[config.mk]
export PLATFORM = asap7
export DESIGN_NAME = regfile_mp_flat
export DESIGN_NICKNAME = d
export VERILOG_FILES = /design/src/rtl/regfile_pkg.sv /design/src/rtl/regfile_if.sv /design/src/rtl/regfile_bypass_mux.sv /design/src/rtl/regfile_mp.sv /design/src/flat_wrapper.sv
export SDC_FILE = /design/constraint.sdc
export NUM_CORES = 2
export LEC_CHECK = 0
export BUFFER_PORTS_ARGS = -buffer_cell BUFx3_ASAP7_75t_R
export CAP_MARGIN = 25
export CORE_UTILIZATION = 55
export CORNER = BC
export DETAILED_ROUTE_END_ITERATION = 10
export PLACE_DENSITY = 0.74
export SLEW_MARGIN = 40
export SYNTH_ARGS = -nofsm -noshare
export SYNTH_HDL_FRONTEND = slang
export SYNTH_SLANG_ARGS = --single-unit
[constraint.sdc]
# times in ps, capacitances in fF
create_clock -name clk -period 290 [get_ports clk]
set_input_delay 29 -clock clk [delete_from_list [all_inputs] [get_ports clk]]
set_output_delay 29 -clock clk [all_outputs]
set_load 1 [all_outputs]
[src/rtl/regfile_pkg.sv]
// Shared types and defaults for the multi-port register file.
// Imported by the interface, the bypass mux and the top.
package regfile_pkg;

  localparam int DEF_DATA_W   = 32;
  localparam int DEF_NUM_REGS = 32;
  localparam int AW           = $clog2(DEF_NUM_REGS);

  typedef logic [AW-1:0]         reg_addr_t;
  typedef logic [DEF_DATA_W-1:0] reg_data_t;

  typedef enum logic {
    CLEAR = 1'b0,
    RUN   = 1'b1
  } rf_state_e;

endpackage

[src/rtl/regfile_if.sv]
// Read, write and scoreboard bundle between issue/writeback
// and the register file.
interface regfile_if
  import regfile_pkg::*;
#(
  parameter int DATA_W   = DEF_DATA_W,
  parameter int NUM_REGS = DEF_NUM_REGS,
  parameter int NUM_RD   = 2,
  parameter int NUM_WR   = 2
);
  localparam int ADDR_W = $clog2(NUM_REGS);

  logic [NUM_RD-1:0][ADDR_W-1:0] rd_addr;
  logic [NUM_RD-1:0][DATA_W-1:0] rd_data;
  logic [NUM_WR-1:0]             wr_en;
  logic [NUM_WR-1:0][ADDR_W-1:0] wr_addr;
  logic [NUM_WR-1:0][DATA_W-1:0] wr_data;
  logic                          busy_set_en;
  logic [ADDR_W-1:0]             busy_set_addr;
  logic [NUM_REGS-1:0]           busy;
  logic                          init_done;

  modport master (
    output rd_addr, wr_en, wr_addr, wr_data,
    output busy_set_en, busy_set_addr,
    input  rd_data, busy, init_done
  );

  modport slave (
    input  rd_addr, wr_en, wr_addr, wr_data,
    input  busy_set_en, busy_set_addr,
    output rd_data, busy, init_done
  );

endinterface

[src/rtl/regfile_bypass_mux.sv]
// One read port: stored value, overridden by the highest
// matching write port, forced to zero for register 0.
module regfile_bypass_mux
  import regfile_pkg::*;
#(
  parameter int DATA_W   = DEF_DATA_W,
  parameter int ADDR_W   = AW,
  parameter int NUM_WR   = 2,
  parameter int ZERO_REG = 1
) (
  input  logic [ADDR_W-1:0]             rd_addr,
  input  logic [DATA_W-1:0]             reg_q,
  input  logic [NUM_WR-1:0]             wr_en,
  input  logic [NUM_WR-1:0][ADDR_W-1:0] wr_addr,
  input  logic [NUM_WR-1:0][DATA_W-1:0] wr_data,
  output logic [DATA_W-1:0]             rd_data
);

  always_comb begin
    rd_data = reg_q;
    for (int i = 0; i < NUM_WR; i++) begin
      if (wr_en[i] && wr_addr[i] == rd_addr)
        rd_data = wr_data[i];
    end
    if (ZERO_REG != 0 && rd_addr == '0)
      rd_data = '0;
  end

endmodule

[src/rtl/regfile_mp.sv]
// Multi-port register file with post-reset clear sequence,
// write-to-read bypass and a per-register busy scoreboard.
module regfile_mp
  import regfile_pkg::*;
#(
  parameter int DATA_W   = DEF_DATA_W,
  parameter int NUM_REGS = DEF_NUM_REGS,
  parameter int NUM_RD   = 2,
  parameter int NUM_WR   = 2,
  parameter int ZERO_REG = 1
) (
  input logic      clk,
  input logic      rst,
  regfile_if.slave bus
);

  localparam int ADDR_W = $clog2(NUM_REGS);

  rf_state_e           state_q;
  rf_state_e           state_d;
  logic [ADDR_W-1:0]   clr_cnt;
  logic                init_q;
  logic [NUM_REGS-1:0] busy_q;
  logic [DATA_W-1:0]   regs [NUM_REGS];
  logic                run;
  logic [NUM_WR-1:0]   wr_en_r;

  assign run     = (state_q == RUN);
  assign wr_en_r = run ? bus.wr_en : '0;

  always_comb begin
    state_d = state_q;
    unique case (state_q)
      CLEAR: if (clr_cnt == ADDR_W'(NUM_REGS - 1)) state_d = RUN;
      RUN:   state_d = RUN;
    endcase
  end

  always_ff @(posedge clk) begin
    if (rst) begin
      state_q <= CLEAR;
      clr_cnt <= '0;
      init_q  <= 1'b0;
    end else begin
      state_q <= state_d;
      init_q  <= (state_d == RUN);
      if (state_q == CLEAR)
        clr_cnt <= clr_cnt + ADDR_W'(1);
    end
  end

  // Storage has no reset; the clear sequence zeroes it instead.
  always_ff @(posedge clk) begin
    if (!rst) begin
      if (state_q == CLEAR) begin
        regs[clr_cnt] <= '0;
      end else begin
        for (int i = 0; i < NUM_WR; i++) begin
          if (wr_en_r[i] &&
              !(ZERO_REG != 0 && bus.wr_addr[i] == '0))
            regs[bus.wr_addr[i]] <= bus.wr_data[i];
        end
      end
    end
  end

  // A new producer's set wins over a retiring write's clear.
  always_ff @(posedge clk) begin
    if (rst) begin
      busy_q <= '0;
    end else if (run) begin
      for (int i = 0; i < NUM_WR; i++) begin
        if (wr_en_r[i])
          busy_q[bus.wr_addr[i]] <= 1'b0;
      end
      if (bus.busy_set_en)
        busy_q[bus.busy_set_addr] <= 1'b1;
      if (ZERO_REG != 0)
        busy_q[0] <= 1'b0;
    end
  end

  for (genvar j = 0; j < NUM_RD; j++) begin : g_rd
    logic [DATA_W-1:0] mux_q;

    regfile_bypass_mux #(
      .DATA_W  (DATA_W),
      .ADDR_W  (ADDR_W),
      .NUM_WR  (NUM_WR),
      .ZERO_REG(ZERO_REG)
    ) u_mux (
      .rd_addr(bus.rd_addr[j]),
      .reg_q  (regs[bus.rd_addr[j]]),
      .wr_en  (wr_en_r),
      .wr_addr(bus.wr_addr),
      .wr_data(bus.wr_data),
      .rd_data(mux_q)
    );

    assign bus.rd_data[j] = run ? mux_q : '0;
  end

  assign bus.busy      = busy_q;
  assign bus.init_done = init_q;

endmodule

[src/flat_wrapper.sv]
// flat-port wrapper written by rule: the top's interface ports become plain ports
module regfile_mp_flat import regfile_pkg::*;
#(
  parameter int DATA_W   = DEF_DATA_W,
  parameter int NUM_REGS = DEF_NUM_REGS,
  parameter int NUM_RD   = 2,
  parameter int NUM_WR   = 2,
  parameter int ZERO_REG = 1
)
  (clk, rst, bus_rd_addr, bus_wr_en, bus_wr_addr, bus_wr_data, bus_busy_set_en, bus_busy_set_addr, bus_rd_data, bus_busy, bus_init_done);
  regfile_if #(.DATA_W(DATA_W), .NUM_REGS(NUM_REGS), .NUM_RD(NUM_RD), .NUM_WR(NUM_WR)) bus_i ();
  input logic clk;
  input logic rst;
  input wire logic [$bits(bus_i.rd_addr)-1:0] bus_rd_addr;
  input wire logic [$bits(bus_i.wr_en)-1:0] bus_wr_en;
  input wire logic [$bits(bus_i.wr_addr)-1:0] bus_wr_addr;
  input wire logic [$bits(bus_i.wr_data)-1:0] bus_wr_data;
  input wire logic [$bits(bus_i.busy_set_en)-1:0] bus_busy_set_en;
  input wire logic [$bits(bus_i.busy_set_addr)-1:0] bus_busy_set_addr;
  output wire logic [$bits(bus_i.rd_data)-1:0] bus_rd_data;
  output wire logic [$bits(bus_i.busy)-1:0] bus_busy;
  output wire logic [$bits(bus_i.init_done)-1:0] bus_init_done;
  assign bus_i.rd_addr = bus_rd_addr;
  assign bus_i.wr_en = bus_wr_en;
  assign bus_i.wr_addr = bus_wr_addr;
  assign bus_i.wr_data = bus_wr_data;
  assign bus_i.busy_set_en = bus_busy_set_en;
  assign bus_i.busy_set_addr = bus_busy_set_addr;
  assign bus_rd_data = bus_i.rd_data;
  assign bus_busy = bus_i.busy;
  assign bus_init_done = bus_i.init_done;
  regfile_mp #(.DATA_W(DATA_W), .NUM_REGS(NUM_REGS), .NUM_RD(NUM_RD), .NUM_WR(NUM_WR), .ZERO_REG(ZERO_REG)) u_core (.clk(clk), .rst(rst), .bus(bus_i));
endmodule
==> flow_metrics.env <==
export IMPL_cp_end_kind="output port"
export IMPL_drc=0
export IMPL_yosys_area_share_simple_pct=20.4
export IMPL_final_layout_size_suffix_gt1_share_pct=39.2
export IMPL_critPathArrivalTime_ps=323
export IMPL_run_status="finished, violations left"
export IMPL_vias=95368
export IMPL_dieHeight_um=45.4
export IMPL_wl_um=41300
export IMPL_yosys_warnings=1
export IMPL_r2r_end="u_core.regs[22][13]$_DFFE_PP_"
export IMPL_drt_vias_per_instance=10.5
export IMPL_synth_area_leaders="DFFHQNx1 (30%), OA211x2 (11%), NAND2x1 (9.4%)"
export IMPL_htree_levels=2
export IMPL_routabilityCongestion=0.703
export IMPL_stdcell_count=9048
export IMPL_postSynthCellCount=8406
export IMPL_crit_path_max_fanout=5
export IMPL_synth_comb_area_leader="compound AO/OA/AOI/OAI gates"
export IMPL_dp_cells=8762
export IMPL_critPathLaunchType="flop"
export IMPL_rows=160
export IMPL_mostFrequentLayoutCells="NAND2x1 (1110), DFFHQNx1 (1061), OA211x2 (954), INVx1 (860), BUFx3 (592)"
export IMPL_track_usage_pct=22.8
export IMPL_nets=8700
export IMPL_clock_path_buffers=3
export IMPL_reg2reg_depth=10
export IMPL_synth_xor_area_share_pct=0.232
export IMPL_hold_viol_final=0
export IMPL_cts_tree="done"
export IMPL_rrSetupSlack_ps=-3
export IMPL_min_from="bus_wr_addr[6]"
export IMPL_antenna_left=0
export IMPL_maxCapViolations=0
export IMPL_max_slew_margin_pct=50.2
export IMPL_leakagePower_nw=811
export IMPL_grt_max_degree=55
export IMPL_portBuffers=189
export IMPL_synth_cell_types=47
export IMPL_period_minus_slack_ps=352
export IMPL_layout_commonest_cell="NAND2x1"
export IMPL_async_reset_ff_share_pct=0
export IMPL_ff_latch_area_sq_um=309
export IMPL_io_pins=191
export IMPL_synth_ff_type="DFFHQNx1"
export IMPL_setup_viol_count_final=90
export IMPL_min_path_cells=4
export IMPL_fmax_mhz=2840
export IMPL_r2r_start="u_core.run$_SDFF_PP0_"
export IMPL_finalWorstSetupSlack_ps=-62.1
export IMPL_path_class="flop to output port"
export IMPL_hold_class="primary input to flop"
export IMPL_holdWs_ps=9.94
export IMPL_synth_compound_area_share_pct=38.6
export IMPL_finalCritPeriodShare_pct=121
export IMPL_first_pass_iters=6
export IMPL_slowest_delay_ps=46
export IMPL_crit_path_cell_trace="INVx2 -> BUFx6f -> OA211x2 -> AND5x2 -> OR3x2 -> BUFx6f -> BUFx6f -> AOI21x1 -> AO221x1 -> BUFx3"
export IMPL_detailedRoute_firstIterationViolations=4113
export IMPL_routedWlPerCell_um=4.56
export IMPL_yosysSeqAreaShare_pct=29.8
export IMPL_min_to="u_core.regs[10][17]$_DFFE_PP_"
export IMPL_total_power_w=0.0142
export IMPL_diodes=0
export IMPL_grt_pass1_vias=79379
export IMPL_syn_num_nets=8500
export IMPL_violations="setup timing"
export IMPL_path_clk_slew_ps=15
export IMPL_ys_seq_elements=1061
export IMPL_synthAdderAreaFrac_pct=0
export IMPL_multi_input_area_sq_um=616
export IMPL_die_area_sq_um=2060
export IMPL_start_util_pct=55.4
export IMPL_fill_cells=9315
export IMPL_final_setup_tns_ps=-3506
export IMPL_worstMarginPinSlew_ps=159
export IMPL_cpMostUsedCell="BUFx6f"
export IMPL_slew_viol_final=0
export IMPL_cts_num_sinks=1061
export IMPL_die_width_um=45.4
export IMPL_cpMaxStageDelayCell="DFFHQNx1"
export IMPL_vdd_drop_max_uv=10900
export IMPL_hpwl_um=29200
export IMPL_grt_pass1_wl_um=55400
export IMPL_core_sq_um=1870
export IMPL_rsz0062_at_grt="yes"
export IMPL_clock_latency_ps=83
export IMPL_synth_area_leader_cell="DFFHQNx1"
export IMPL_avgSynthCellArea_sq_um=0.123
export IMPL_skew_ps=12.0
export IMPL_final_core_util_pct=60.2
export IMPL_numCtsBuffers=56
export IMPL_area_delta_synth_final_pct=8.63
export IMPL_syn_area_sq_um=1040
export IMPL_synth_top_cell_area_share_pct=29.8
export IMPL_required_ps=261
export IMPL_root_buffer="BUFx16f"
export IMPL_grt_overflow_total=0
export IMPL_powerDensity_nw_per_um2=12600
[timing repair]
item | CTS | global route
cloned | 6 | 2
pin swaps | 10 | 22
resized for setup | 35 | 18
hold buffers | 162 | 0
setup buffers | 11 | 7
endpoints found under the setup margin | 69 | 186
hold endpoints to repair | 662 | 0
[report_power, final]
group          internal [W]  switching [W]  leakage [nW]
clock network       0.00313        0.00214          31.6
logic               0.00125        0.00141           613
registers           0.00594       0.000302           166
total                0.0103        0.00385           811
[routing by layer]
layer	up-vias	GRT usage (%)	wire length (um)
M1	30954	-	-
M2	50069	44.8	10400
M4	1994	14.8	9480
M6	21	1.16	451
M3	12115	43.3	18200
M5	215	8.76	2730
M7	-	0.351	71
[synth_stat cells (5+ instances only)]
library cell and count:
OAI22x1 9, BUFx2 891, OR2x2 29, BUFx6f 12, AO221x1 351, NOR3x1 15
NOR2x1 219, AND2x4 6, BUFx3 81, AO21x1 472, AO22x1 19, AND4x1 6
DFFHQNx1 1061, AO31x2 32, OA33x2 5, OA211x2 954, OA31x2 20, AO32x1 17
OAI21x1 245, AND2x2 360, OA222x2 179, OR4x1 77, AND3x1 283, AOI221x1 48
AOI21x1 69, AOI211x1 125, OA22x2 14, AOI22x1 5, OA21x2 241, NAND2x1 1115
AO222x2 212, XNOR2x2 15, OR3x1 265, OA221x2 61, INVx1 866
[layout make-up]
type	count	area share, %
clock inverter	11	0.109
tap	401	1.04
tie	1	0.00388
multi-input combinational	5486	54.7
clock buffer	88	2.68
inverter	869	3.39
sequential	1061	27.4
timing repair buffer	1131	10.6
[critical path: cells and delay by family, from the launching register on]
family	cells	cell delay, ps
buffers and inverters	5	74
AOI/OAI and AO/OA	3	59
and+or+nand+nor	2	55
DFF	1	46
[how the worst max path moves through the flow]
stage / start / endpoint / slack [ps] / depth (start not counted)
after global placement: bus_rd_addr[0] / bus_rd_data[17] / -24 / 10
final: u_core.run$_SDFF_PP0_ / bus_rd_data[51] / -62 / 10
after detailed placement: bus_rd_addr[0] / bus_rd_data[17] / -25 / 10
after floorplan: bus_rd_addr[0] / bus_rd_data[30] / 22 / 9
after global routing: u_core.run$_SDFF_PP0_ / bus_rd_data[51] / -66 / 10
after CTS: u_core.run$_SDFF_PP0_ / bus_rd_data[51] / -62 / 10
[registers in the layout, indices dropped and copies added, names as in the netlist]
register,flops
u_core.regs,1024
u_core.bus.busy,31
u_core.clr_cnt,5
u_core.run,1
[logic make-up after synthesis]
| family | Yosys count |
|---|---|
| and+or+nand+nor | 2389 |
| DFF | 1061 |
| xor gates and xnor gates | 15 |
| other | 1 |
| AOI/OAI and AO/OA | 3081 |
| buffers and inverters | 1859 |
[stage by stage]
stage | worst slack, ps | cell area, sq um
final | -62.1 | 1130
after CTS | -61.5 | 1130
after detailed placement | -25.0 | 1080
after global routing | -66.2 | 1130
after global placement | -24.0 | 1080
after floorplan | 21.9 | 1040
Note: power is estimated with default switching activity, not from simulation.
